**config.mk**
```make
export PLATFORM = asap7
export DESIGN_NAME = acl_dmem_arbiter
export DESIGN_NICKNAME = d
export VERILOG_FILES = /design/src/rtl/acl_dmem_arbiter_pkg.sv /design/src/rtl/acl_ring_ptr.sv /design/src/rtl/acl_dmem_arbiter.sv
export SDC_FILE = /design/constraint.sdc
export NUM_CORES = 1
export LEC_CHECK = 0
export BUFFER_PORTS_ARGS = -buffer_cell BUFx2_ASAP7_75t_R
export CAP_MARGIN = 20
export CORE_ASPECT_RATIO = 1.75
export CORE_MARGIN = 2
export CORE_UTILIZATION = 40
export CORNER = TC
export CTS_CLUSTER_SIZE = 8
export DETAILED_ROUTE_END_ITERATION = 12
export GPL_ROUTABILITY_DRIVEN = 0
export HOLD_SLACK_MARGIN = 12.0
export PLACE_DENSITY_LB_ADDON = 0.05
export SLEW_MARGIN = 20
export SYNTH_ARGS = -nofsm -noshare
export SYNTH_HDL_FRONTEND = slang
export SYNTH_SLANG_ARGS = --single-unit
export TNS_END_PERCENT = 10
```
**constraint.sdc**
```tcl
# times in ps, capacitances in fF
create_clock -name clock -period 450 [get_ports clock]
set_input_delay 67.5 -clock clock [delete_from_list [all_inputs] [get_ports clock]]
set_output_delay 67.5 -clock clock [all_outputs]
set_load 0.5 [all_outputs]
```
**src/rtl/acl_dmem_arbiter_pkg.sv**
```systemverilog
// Shared types and status-word layout for the accelerometer / CPU data-RAM arbiter.
package acl_dmem_arbiter_pkg;

    typedef enum logic [1:0] {
        ST_IDLE    = 2'd0,
        ST_PENDING = 2'd1,
        ST_FORCE   = 2'd2
    } state_e;

    localparam int PTR_W       = 6;
    localparam int CNT_W       = 7;
    localparam int STS_OVF_BIT = 31;
    localparam int STS_CNT_LSB = 16;
    localparam int STS_PTR_LSB = 0;

    function automatic logic [31:0] make_status(input logic             ovf,
                                                input logic [CNT_W-1:0] cnt,
                                                input logic [PTR_W-1:0] ptr);
        logic [31:0] w;
        w                          = '0;
        w[STS_OVF_BIT]             = ovf;
        w[STS_CNT_LSB +: CNT_W]    = cnt;
        w[STS_PTR_LSB +: PTR_W]    = ptr;
        return w;
    endfunction

endpackage

```
**src/rtl/acl_ring_ptr.sv**
```systemverilog
// Ring-buffer write pointer plus saturating fill count and sticky overflow flag.
module acl_ring_ptr
    import acl_dmem_arbiter_pkg::*;
#(
    parameter int BUF_DEPTH = 64
) (
    input  logic             clock,
    input  logic             reset,
    input  logic             commit,
    input  logic             clr,
    output logic [PTR_W-1:0] wr_ptr,
    output logic [CNT_W-1:0] count,
    output logic             overflow
);

    localparam logic [PTR_W-1:0] PTR_MASK = PTR_W'(BUF_DEPTH - 1);
    localparam logic [CNT_W-1:0] CNT_FULL = CNT_W'(BUF_DEPTH);

    logic [PTR_W-1:0] ptr_q, ptr_d;
    logic [CNT_W-1:0] cnt_q, cnt_d;
    logic             ovf_q, ovf_d;

    always_comb begin
        ptr_d = ptr_q;
        cnt_d = cnt_q;
        ovf_d = ovf_q;
        if (commit) begin
            ptr_d = (ptr_q + 1'b1) & PTR_MASK;
            // A full ring keeps its count; the write overwrites the oldest entry.
            if (cnt_q == CNT_FULL) begin
                ovf_d = 1'b1;
            end else begin
                cnt_d = cnt_q + 1'b1;
            end
        end
        if (clr) begin
            cnt_d = '0;
            ovf_d = 1'b0;
        end
    end

    always_ff @(posedge clock) begin
        if (!reset) begin
            ptr_q <= '0;
            cnt_q <= '0;
            ovf_q <= 1'b0;
        end else begin
            ptr_q <= ptr_d;
            cnt_q <= cnt_d;
            ovf_q <= ovf_d;
        end
    end

    assign wr_ptr   = ptr_q;
    assign count    = cnt_q;
    assign overflow = ovf_q;

endmodule

```
**src/rtl/acl_dmem_arbiter.sv**
```systemverilog
// Shares the data-RAM port between the CPU (priority) and accelerometer samples,
// with a bounded-wait stall so samples always land in the RAM ring buffer.
module acl_dmem_arbiter
    import acl_dmem_arbiter_pkg::*;
#(
    parameter logic [11:0] BUF_BASE    = 12'hF00,
    parameter int          BUF_DEPTH   = 64,
    parameter int          MAX_WAIT    = 8,
    parameter logic [11:0] STATUS_ADDR = 12'hFFF,
    parameter logic [11:0] CLR_ADDR    = 12'hFFE
) (
    input  logic        clock,
    input  logic        reset,
    input  logic        cpu_req,
    input  logic        cpu_wren,
    input  logic [11:0] cpu_addr,
    input  logic [31:0] cpu_data,
    output logic [31:0] cpu_q,
    output logic        cpu_stall,
    input  logic        acl_valid,
    input  logic [14:0] acl_data,
    output logic        acl_ready,
    output logic        ram_wen,
    output logic [11:0] ram_addr,
    output logic [31:0] ram_din,
    input  logic [31:0] ram_dout
);

    localparam int WAIT_W = $clog2(MAX_WAIT) + 1;

    state_e            state_q, state_d;
    logic [WAIT_W-1:0] wait_q, wait_d;
    logic [31:0]       hold_q, hold_d;
    logic              status_rd_q, status_rd_d;
    logic [31:0]       status_q, status_d;
    logic              commit, clr, cpu_owns;
    logic [PTR_W-1:0]  wr_ptr;
    logic [CNT_W-1:0]  count;
    logic              overflow;

    acl_ring_ptr #(.BUF_DEPTH(BUF_DEPTH)) u_ring (
        .clock    (clock),
        .reset    (reset),
        .commit   (commit),
        .clr      (clr),
        .wr_ptr   (wr_ptr),
        .count    (count),
        .overflow (overflow)
    );

    always_comb begin
        state_d   = state_q;
        wait_d    = '0;
        hold_d    = hold_q;
        commit    = 1'b0;
        cpu_owns  = 1'b1;
        acl_ready = 1'b0;
        cpu_stall = 1'b0;
        case (state_q)
            ST_IDLE: begin
                acl_ready = 1'b1;
                if (acl_valid) begin
                    hold_d  = {17'b0, acl_data};
                    state_d = ST_PENDING;
                end
            end
            ST_PENDING: begin
                if (!cpu_req) begin
                    commit   = 1'b1;
                    cpu_owns = 1'b0;
                    state_d  = ST_IDLE;
                end else if (wait_q == WAIT_W'(MAX_WAIT - 1)) begin
                    state_d = ST_FORCE;
                end else begin
                    wait_d = wait_q + 1'b1;
                end
            end
            ST_FORCE: begin
                cpu_stall = 1'b1;
                commit    = 1'b1;
                cpu_owns  = 1'b0;
                state_d   = ST_IDLE;
            end
            default: state_d = ST_IDLE;
        endcase

        ram_addr    = cpu_addr;
        ram_din     = cpu_data;
        ram_wen     = cpu_req & cpu_wren;
        clr         = 1'b0;
        status_rd_d = 1'b0;
        if (!cpu_owns) begin
            ram_addr = BUF_BASE + 12'(wr_ptr);
            ram_din  = hold_q;
            ram_wen  = 1'b1;
        end else begin
            // MMIO addresses shadow RAM: stores there never reach the array.
            if (cpu_addr == STATUS_ADDR || cpu_addr == CLR_ADDR) begin
                ram_wen = 1'b0;
            end
            clr         = cpu_req & cpu_wren & (cpu_addr == CLR_ADDR);
            status_rd_d = cpu_req & ~cpu_wren & (cpu_addr == STATUS_ADDR);
        end

        if (!reset) begin
            acl_ready = 1'b0;
            cpu_stall = 1'b0;
            ram_wen   = 1'b0;
            commit    = 1'b0;
            clr       = 1'b0;
        end
    end

    assign status_d = make_status(overflow, count, wr_ptr);

    always_ff @(posedge clock) begin
        if (!reset) begin
            state_q     <= ST_IDLE;
            wait_q      <= '0;
            hold_q      <= '0;
            status_rd_q <= 1'b0;
        end else begin
            state_q     <= state_d;
            wait_q      <= wait_d;
            hold_q      <= hold_d;
            status_rd_q <= status_rd_d;
        end
    end

    // Status is captured with the request so it lines up with the RAM's read latency.
    always_ff @(posedge clock) begin
        status_q <= status_d;
    end

    assign cpu_q = status_rd_q ? status_q : ram_dout;

endmodule

```
# Word level (Yosys, flattened, before mapping)
# Index checks and enable logic that the tools add are counted.
dict set report op_classes {
  n_reduce_logical 9
  n_eq_ne 8
  mux 21
  addsub 4
  n_bitwise 9
}
# cell count
set op_table {}
lappend op_table {{2-to-1 mux 32 bit} 2}
lappend op_table {{equality test 12 bit, second input constant} 2}
lappend op_table {{2-to-1 mux 1 bit} 12}
lappend op_table {{2-to-1 mux 12 bit} 1}
lappend op_table {{adder 9 x 7 -> 10 bit, first input constant} 1}
lappend op_table {{AND reduction 2 bit} 5}
lappend op_table {{adder 7 x 1 -> 7 bit, second input constant} 1}
lappend op_table {{equality test 7 bit, second input constant} 1}
lappend op_table {{adder 6 x 1 -> 6 bit, second input constant} 1}
lappend op_table {{2-to-1 mux 2 bit} 3}
lappend op_table {{NOT 1 bit} 5}
lappend op_table {{adder 4 x 1 -> 4 bit, second input constant} 1}
lappend op_table {{bitwise AND 1 bit} 4}
lappend op_table {{equality test 4 x 3 -> 1 bit, second input constant} 1}
lappend op_table {{one-hot mux 1 bit (2 select lines)} 2}
lappend op_table {{one-hot mux 2 bit (2 select lines)} 1}
lappend op_table {{OR reduction 4 bit} 1}
lappend op_table {{inequality test 3 bit, second input constant} 1}
lappend op_table {{equality test 2 x 1 -> 1 bit, second input constant} 1}
lappend op_table {{equality test 2 bit, second input constant} 1}
lappend op_table {{zero test 2 bit} 1}
lappend op_table {{inequality test 2 bit, second input constant} 1}
lappend op_table {{OR reduction 2 bit} 1}
lappend op_table {{logical OR 1 bit} 1}
dict set report word_totals {
  output_inout_bits 79
  register_bits 50
  input_bits 96
}

# Depth between registers and ports, before layout
# Gate-level depths: netlist of run 1.
dict set report depth {
  ltp_word 5
  depth_mapped 7
}

# Hierarchy
# From an unflattened synthesis of run 1, not the netlist that was laid out.
dict set report unflattened {
  cells_unflattened 307
  area_unflattened_um2 38.112
}
# module seq_area_each_um2 instances cells_per_inst area_each_um2
set by_module_without_submodules {}
lappend by_module_without_submodules {acl_dmem_arbiter 10.498 1 234 28.839}
lappend by_module_without_submodules {acl_ring_ptr 4.082 1 73 9.273}

# Worst setup path before layout of run 1
# No wires, ideal clock.
dict set report synth_path {
  path_type {register -> output}
  from {register state_q[1]}
  to {output port ram_din[10]}
  path_stages_with_launch 7
  arrival_ps 231.2
  setup_slack_ps 151.3
  cell_sequence {DFFHQNx1 -> INVx1 -> OR3x1 -> AND2x2 -> BUFx2 -> BUFx2 -> AO21x1}
}
dict set report synth_via {
  elab_chain_len 3
}
# element line
set synth_rtl {}
lappend synth_rtl {{start: declaration} acl_dmem_arbiter.sv:31} ;# state_e state_q, state_d;
lappend synth_rtl {{start signal: assignment} acl_dmem_arbiter.sv:123} ;# state_q <= state_d;
lappend synth_rtl {{equality test 2 bit or equality test 2 x 1 -> 1 bit (tied branches)} acl_dmem_arbiter.sv:59} ;# case (state_q)
lappend synth_rtl {{one-hot mux 1 bit (2 select lines) (*)} acl_dmem_arbiter.sv:59}
lappend synth_rtl {{2-to-1 mux 32 bit (*)} acl_dmem_arbiter.sv:92} ;# if (!cpu_owns) begin
lappend synth_rtl {{end: declaration} acl_dmem_arbiter.sv:25} ;# output logic [31:0] ram_din,
# Mark *: on every way between the ends. The rest lies on a longest branch, timed or not.

# Worst setup path in the final report of run 1
dict set report layout_path {
  from {register state_q[1]}
  to {output port ram_din[5]}
}
# Same word-level chain as after synthesis.

==> results of run 1 <==
power by group through the flow:
stage	registers (mW)	clock network [mW]	logic [mW]
final	0.140	0.0751	0.0639
after floorplan	0.145	0	0.0321
after global routing	0.140	0.0807	0.0677
after global placement	0.146	0	0.0637
after CTS	0.140	0.0770	0.0643
after detailed placement	0.146	0	0.0641
registers in the layout (all words and copies together), names as in the netlist:
name             cells
status_q            14
status_rd_q          1
u_ring.count         7
hold_q              15
state_q              2
u_ring.overflow      1
wait_q               4
u_ring.wr_ptr        6
per-layer routing:
metal	vias up	track usage, %	wire, µm
M3	212	12.3	450
M1	1370	-	-
M5	2	4.02	102
M6	0	0	0
M7	-	0	0
M2	1554	11.5	367
M4	86	4.64	159
through the flow:
stage	instance area (µm²)	setup slack [ps]	total power [mW]	util, %	hold WS, ps
finish	53.3	42.4	0.279	57.6	34.3
global route	53.3	25.0	0.289	57.6	30.2
CTS	53.0	38.9	0.281	57.3	32.3
detailed placement	51.9	105	0.210	56.1	46.0
global placement	51.9	108	0.210	56.1	45.9
floorplan	38.0	151	0.178	-	44.7
synthesized netlist by cell type, drive strengths merged:
master / n
NOR2: 20
OR2: 6
OA21: 15
AND3: 37
AO21: 29
AND5: 2
OR4: 2
AND4: 6
XOR2: 1
OAI21: 8
OR3: 10
AND2: 24
INV: 26
BUF: 23
DFFHQN: 50
NAND2: 29
XNOR2: 3
OA211: 19
AO211: 1
critical path, stage by stage (launching register included):
cell and delay, ps:
DFFHQNx1 66, INVx1 24, OR3x1 34, AND2x2 78
NOR2x1 24, AO21x1 26, BUFx2 19
logic make-up after synthesis:
family / share of synthesized area, %
xor gates and xnor gates: 1.69
AOI/OAI and AO/OA: 19.6
buffers and inverters: 7.75
DFF: 38.4
and+or+nand+nor: 32.6
final cells by class:
type | count | area, µm²
fillers | 568 | 39.2
multi-input cells | 212 | 20.5
flip-flops and latches | 50 | 14.6
repair buffers | 179 | 13.2
well taps | 94 | 2.74
inverters | 26 | 1.17
clock inverters | 3 | 0.569
clock buffers | 5 | 0.510
worst max-delay path by stage:
stage | endpoint | slack (ps) | startpoint | depth (start not counted)
after floorplan | ram_din[10] | 151 | state_q[1] | 6
after global placement | ram_din[7] | 108 | cpu_req | 6
after detailed placement | ram_din[3] | 105 | cpu_req | 6
after CTS | ram_din[3] | 39 | state_q[1] | 6
after global routing | ram_din[7] | 25 | state_q[1] | 6
final | ram_din[5] | 42 | state_q[1] | 6
cells in the final DEF, fill, tap and decap left out, types with 2 or more instances in the layout:
master and instances:
AO21x1 29, OA21x2 15, BUFx4 5, DFFHQNx1 50
OA211x2 19, OR3x1 10, OAI21x1 8, INVx1 25
BUFx3 3, OR4x1 2, AND4x1 6, AND3x1 37
BUFx2 174, OR2x2 5, NOR2x1 19, BUFx6f 2
NAND2x1 29, AND2x2 24, XNOR2x2 3
==> impl_metrics.tcl, run 1 <==
set metrics [dict create \
    clk_latency_ps 61 \
    arrival_ps 340 \
    p_seq_share_pct 50.2 \
    drtIter0Drc 45 \
    io_buffers 174 \
    cts_buffer_depth 2 \
    initial_utilization_pct 41.1 \
    setup.worst_path.end_class "primary output" \
    dpl.hpwl_um 926 \
    vias 3224 \
    min_to "hold_q[13]" \
    drc 0 \
    synth.avg_cell_area_um2 0.122 \
    syn_nets 407 \
    pwr-share-clk_pct 26.9 \
    fin_cells 569 \
    hold_buffers 0 \
    r2r_start "state_q[1]" \
    powerDensity_mw_per_mm2 5240 \
    switchingPower_uw 76.6 \
    grt_pass1_wl_mm 1.60 \
    yosysSeqAreaShare_pct 38.4 \
    rsz0062_at_grt "false" \
    grt_pass1_vias 3162 \
    cts_tree "done" \
    slew_viol_final 0 \
    cp_max_fo 29 \
    clock-sinks 50 \
    leakagePower_nw 45.0 \
    hold_class "primary input to flop" \
    status "completed" \
    overflow 0 \
    ys_types 25 \
    core-area_um2 92.5 \
    setup_viol 0 \
    max-cap-violations 0 \
    clkTransAtPathRegs_ps 32 \
    synth_seq_cells 50 \
    detail_route.wl_per_cell_um 1.90 \
    cp-start-kind "flop" \
    htree_levels 2 \
    post_cts_resize_count 0 \
    synth_top_cells_by_area "DFFHQNx1 38%, AND3x1 8.5%, AO21x1 6.7%" \
    r2r_end "u_ring.wr_ptr[3]" \
    slew_headroom_pct 49.2 \
    final.setup_skew_ps 4.46 \
    diodes 0 \
    cts_made_buffers 5 \
    vias_per_cell 5.67 \
    drive_above_1_share_pct 54.5 \
    tightest_slew_ps 162 \
    yosysTopAreaCell "DFFHQNx1" \
    postSynthCellCount 311 \
    syn_area_um2 38.0 \
    ant_nets 0 \
    root_buffer "BUFx4" \
    criticalPathCategory "flop to primary output" \
    cts_setup_buffers 0 \
    rows 47 \
    grt_usage_pct 6.55 \
    synthToLayoutAreaGrowth_pct 40.2 \
    die_area_um2 192 \
    final.setup.tns_ps 0 \
    ir_worst_vdd_mv 1.36 \
    finalCritPeriodShare_pct 90.6 \
    reg2reg_depth 6 \
    rrSetupSlack_ps 159 \
    timing.fmax_mhz 2450 \
    num-nets-final 570 \
    synth_top_area_share_pct 38.4 \
    holdPathStages 2 \
    synth_warnings 1 \
    ios 175 \
    firstDrtPassIters 3 \
    drt_wl_total_mm 1.08 \
    power.internal_uw 202 \
    switching_share_pct 27.5 \
    combinationalPowerShare_pct 22.9 \
    hold_path.startpoint "acl_data[13]" \
    dp_cells 559 \
    die_height_um 16.9 \
    crit_required_ps 383 \
    finalHoldViolations 0 \
    dieWidth_um 11.4 \
    period_needed_ps 408 \
    grt_max_degree 33 \
]
No activity file was read; power rests on OpenSTA's default activity.
==> run 2, diff against run 1 <==
--- a/config.mk
+++ b/config.mk
@@ -9,5 +9,7 @@
 export CAP_MARGIN = 20
+export CELL_PAD_IN_SITES_DETAIL_PLACEMENT = 1
+export CELL_PAD_IN_SITES_GLOBAL_PLACEMENT = 1
 export CORE_ASPECT_RATIO = 1.75
 export CORE_MARGIN = 2
-export CORE_UTILIZATION = 40
+export CORE_UTILIZATION = 35
 export CORNER = TC
@@ -16,2 +18,3 @@
 export GPL_ROUTABILITY_DRIVEN = 0
+export GPL_TIMING_DRIVEN = 0
 export HOLD_SLACK_MARGIN = 12.0
==> constraint.sdc (replaced) <==
# times in ps, capacitances in fF
create_clock -name clock -period 450 [get_ports clock]
set_input_delay 90 -clock clock [delete_from_list [all_inputs] [get_ports clock]]
set_output_delay 90 -clock clock [all_outputs]
set_load 0.5 [all_outputs]
==> impl_metrics.tcl, run 2 (same netlist as run 1, synthesis figures left out) <==
set metrics [dict create \
    setup_viol 0 \
    cpMostUsedCell "BUFx2" \
    cts_made_buffers 5 \
    reg2reg_depth 6 \
    dieWidth_um 11.9 \
    rsz0062_at_grt "false" \
    drt_wl_total_mm 1.22 \
    largest_reg_flops 15 \
    initial_utilization_pct 36.2 \
    grt_pass1_vias 3451 \
    cts_setup_buffers 0 \
    vias_per_cell 5.66 \
    drc 0 \
    dp_cells 584 \
    drive_above_1_share_pct 56.1 \
    final.setup_skew_ps 3.79 \
    ir_worst_vdd_mv 1.60 \
    detail_route.wl_per_cell_um 2.05 \
    slew_viol_final 0 \
    diodes 0 \
    ant_nets 0 \
    top_register "hold_q" \
    max-cap-violations 0 \
    slowest_delay_ps 66 \
    cpLargestDelayFamily "buffers and inverters" \
    leakagePower_nw 48.0 \
    cp-start-kind "flop" \
    num-nets-final 587 \
    dpl.hpwl_mm 1.08 \
    setup.worst_path.end_class "primary output" \
    cp_num_buf_inv 4 \
    ios 175 \
    clkTransAtPathRegs_ps 31 \
    path_cells "INVx1 > OR3x1 > BUFx3 > NAND2x1 > BUFx2 > OA21x2 > BUFx2" \
    placed_area_um2 53.5 \
    r2r_start "u_ring.count[0]" \
    cp_max_fo 10 \
    slowest_stage "DFFHQNx1" \
    rows 50 \
    wl_m3_um 560 \
    m4WireLength_um 184 \
    grt_max_degree 18 \
    overflow 0 \
    final_area_um2 55.2 \
    root_buffer "BUFx4" \
    cts_buffer_depth 2 \
    slew_headroom_pct 80.8 \
    tightest_slew_ps 61.3 \
    die_area_um2 211 \
    firstDrtPassIters 4 \
    min_to "status_q[31]" \
    die_height_um 17.8 \
    htree_levels 2 \
    cts_tree "done" \
    timing.fmax_mhz 2320 \
    final_common_cell "BUFx2" \
    hold_path.startpoint "u_ring.overflow" \
    powerDensity_mw_per_mm2 5750 \
    criticalPathCategory "flop to primary output" \
    core-area_um2 105 \
    clock-sinks 50 \
    synthToLayoutAreaGrowth_pct 45.3 \
    rrSetupSlack_ps 180 \
    r2r_end "u_ring.count[5]" \
    arrival_ps 341 \
    hold_buffers 0 \
    post_cts_resize_count 0 \
    drtIter0Drc 68 \
    clk_latency_ps 59 \
    grt_usage_pct 6.82 \
    period_needed_ps 431 \
    fin_cells 592 \
    hold_class "flop to flop" \
    final_cell_mix "193 x BUFx2, 50 x DFFHQNx1, 37 x AND3x1" \
    crit_required_ps 360 \
    io_buffers 173 \
    finalCritPeriodShare_pct 95.7 \
    final.setup.tns_ps 0 \
    wl_m2_um 369 \
    holdPathStages 1 \
    finalHoldViolations 0 \
    status "completed" \
    vias 3350 \
    grt_pass1_wl_mm 1.83 \
]
run 2: final cells by class:
cell class / instances / area (µm²)
clock buffer: 7 / 1.39
sequential: 50 / 14.6
tap: 100 / 2.92
timing repair buffer: 173 / 12.6
buffer: 23 / 1.78
multi-input combinational: 212 / 20.5
inverter: 26 / 1.17
fill: 846 / 49.7
clock inverter: 1 / 0.321
run 2: worst max-delay path by stage:
stage                    start           to  slack [ps]  cells after the start
floorplan              cpu_req  ram_din[10]         117                      5
global placement       cpu_req      ram_wen          53                      7
detailed placement     cpu_req      ram_wen          51                      7
CTS                 state_q[1]      ram_wen          16                      7
global route        state_q[1]      ram_wen           4                      7
finish              state_q[1]      ram_wen          19                      7
run 2: layer usage:
layer,vias to the layer above,GRT usage (%)
M3,216,13.6
M1,1404,-
M4,90,5.04
M6,0,0
M2,1638,11.1
M7,-,0
M5,2,3.88
run 2: where the power goes:
group          switching (mW)  leakage [nW]  total [mW]  internal [mW]
Clock                  0.0460          2.17       0.112         0.0660
Sequential            0.00387          11.1       0.140          0.136
Combinational          0.0242          34.7      0.0653         0.0412
run 2: stage by stage:
| stage | utilization [%] | power [mW] | worst slack (ps) | hold WS [ps] |
|---|---|---|---|---|
| 6_report | 52.6 | 0.317 | 19.3 | 46.1 |
| 3_5_place_dp | 51.0 | 0.212 | 51.0 | 47.4 |
| 4_1_cts | 52.6 | 0.320 | 16.0 | 47.1 |
| 5_1_grt | 52.6 | 0.327 | 3.78 | 47.8 |
| 2_1_floorplan | - | 0.178 | 117 | 44.7 |
| 3_3_place_gp | 51.0 | 0.212 | 52.6 | 46.1 |
==> run 3, diff against run 2 <==
Settings changed: PLACE_DENSITY_LB_ADDON 0.05 to 0.1.
==> impl_metrics.tcl, run 3 (same netlist as run 1, synthesis figures left out) <==
set metrics [dict create \
    leakagePower_nw 47.4 \
    multi_input_comb_area_um2 20.5 \
    vias 3357 \
    firstDrtPassIters 4 \
    detail_route.wl_per_cell_um 2.07 \
    crit_required_ps 360 \
    largest_reg_flops 15 \
    io_buffers 173 \
    tightest_slew_ps 62.9 \
    synthToLayoutAreaGrowth_pct 43.9 \
    grt_max_degree 18 \
    diodes 0 \
    clkTransAtPathRegs_ps 31 \
    final_common_cell "BUFx2" \
    timing.fmax_mhz 2320 \
    hold_path.startpoint "u_ring.overflow" \
    hold_buffers 0 \
    ir_worst_vdd_mv 3.10 \
    ant_nets 0 \
    initial_utilization_pct 36.2 \
    finalCritPeriodShare_pct 95.8 \
    final_cell_mix "193 x BUFx2, 50 x DFFHQNx1, 37 x AND3x1" \
    finalHoldViolations 0 \
    cts_tree "done" \
    grt_usage_pct 6.94 \
    die_height_um 17.8 \
    cp-startpoint "state_q[1]" \
    dpl.hpwl_mm 1.09 \
    vias_per_cell 5.67 \
    cp_max_fo 10 \
    setup.worst_path.end_class "primary output" \
    root_buffer "BUFx4" \
    cts_made_buffers 5 \
    drive_above_1_share_pct 56.1 \
    grt_pass1_wl_mm 1.88 \
    r2r_start "u_ring.count[0]" \
    core-area_um2 105 \
    drc 0 \
    clock-sinks 50 \
    final.setup.tns_ps 0 \
    hold_class "flop to flop" \
    cp-start-kind "flop" \
    slew_headroom_pct 80.4 \
    seqCellArea_um2 14.6 \
    worst_slack_ps 18.7 \
    final.setup_skew_ps 4.04 \
    rows 50 \
    die_area_um2 211 \
    post_cts_resize_count 0 \
    dieWidth_um 11.9 \
    grt_pass1_vias 3498 \
    arrival_ps 341 \
    top_register "hold_q" \
    overflow 0 \
    max-cap-violations 0 \
    drtIter0Drc 50 \
    setup_viol 0 \
    cts_buffer_depth 2 \
    cts_setup_buffers 0 \
    rsz0062_at_grt "false" \
    slew_viol_final 0 \
    ios 175 \
    powerDensity_mw_per_mm2 5460 \
    dp_slack_ps 51.9 \
    num-fill-cells 828 \
    clk_latency_ps 60 \
    drt_wl_total_mm 1.23 \
    num-nets-final 587 \
    status "completed" \
    period_needed_ps 431 \
    htree_levels 2 \
    criticalPathCategory "flop to primary output" \
]
-- run 3: layout make-up --
cell class              count  share of cell area, %
plain buffers              23                   3.25
clock buffers               6                   1.73
clock inverters             2                  0.400
inverters                  26                   2.13
multi-input cells         212                   37.4
flip-flops and latches     50                   26.7
well taps                 100                   5.33
repair buffers            173                   23.1
-- run 3: critical path, cell delays in order, from the launching register on --
cell and delay [ps]:
DFFHQNx1 67, INVx1 21, OR3x1 40, BUFx3 32, NAND2x1 31, BUFx2 42, OA21x2 29, BUFx2 18
-- run 3: routing by layer --
layer / global-route usage [%] / up-vias / wire length (µm)
M1: - / 1404 / -
M2: 11.7 / 1650 / 388
M4: 4.63 / 85 / 171
M7: 0 / - / 0
M6: 0 / 0 / 0
M5: 3.83 / 2 / 103
M3: 14.0 / 216 / 564
-- run 3: per-stage QoR --
stage | instances | hold slack, ps | instance area [µm²] | total power, mW | utilization (%)
global placement | 584 | 45.9 | 53.5 | 0.212 | 51.0
detailed placement | 584 | 45.7 | 53.5 | 0.212 | 51.0
CTS | 592 | 45.7 | 54.7 | 0.301 | 52.1
finish | 592 | 45.0 | 54.7 | 0.299 | 52.1
global route | 592 | 48.6 | 54.7 | 0.308 | 52.1
floorplan | 311 | 44.7 | 38.0 | 0.178 | -
-- run 3: path summary, 6_finish.rpt --
kind         slack [ps]  cells past startpoint         endpoint
max                  19                      7          ram_wen
max reg2reg         183                      6  u_ring.count[5]
min reg2reg          45                      1     status_q[31]
min                  45                      1     status_q[31]
-- run 3: report_power, final --
group          switching [mW]  internal (mW)  total [mW]
combinational          0.0243         0.0412      0.0655
clock                  0.0476         0.0454      0.0930
sequential            0.00389          0.136       0.140
total                  0.0758          0.223       0.299
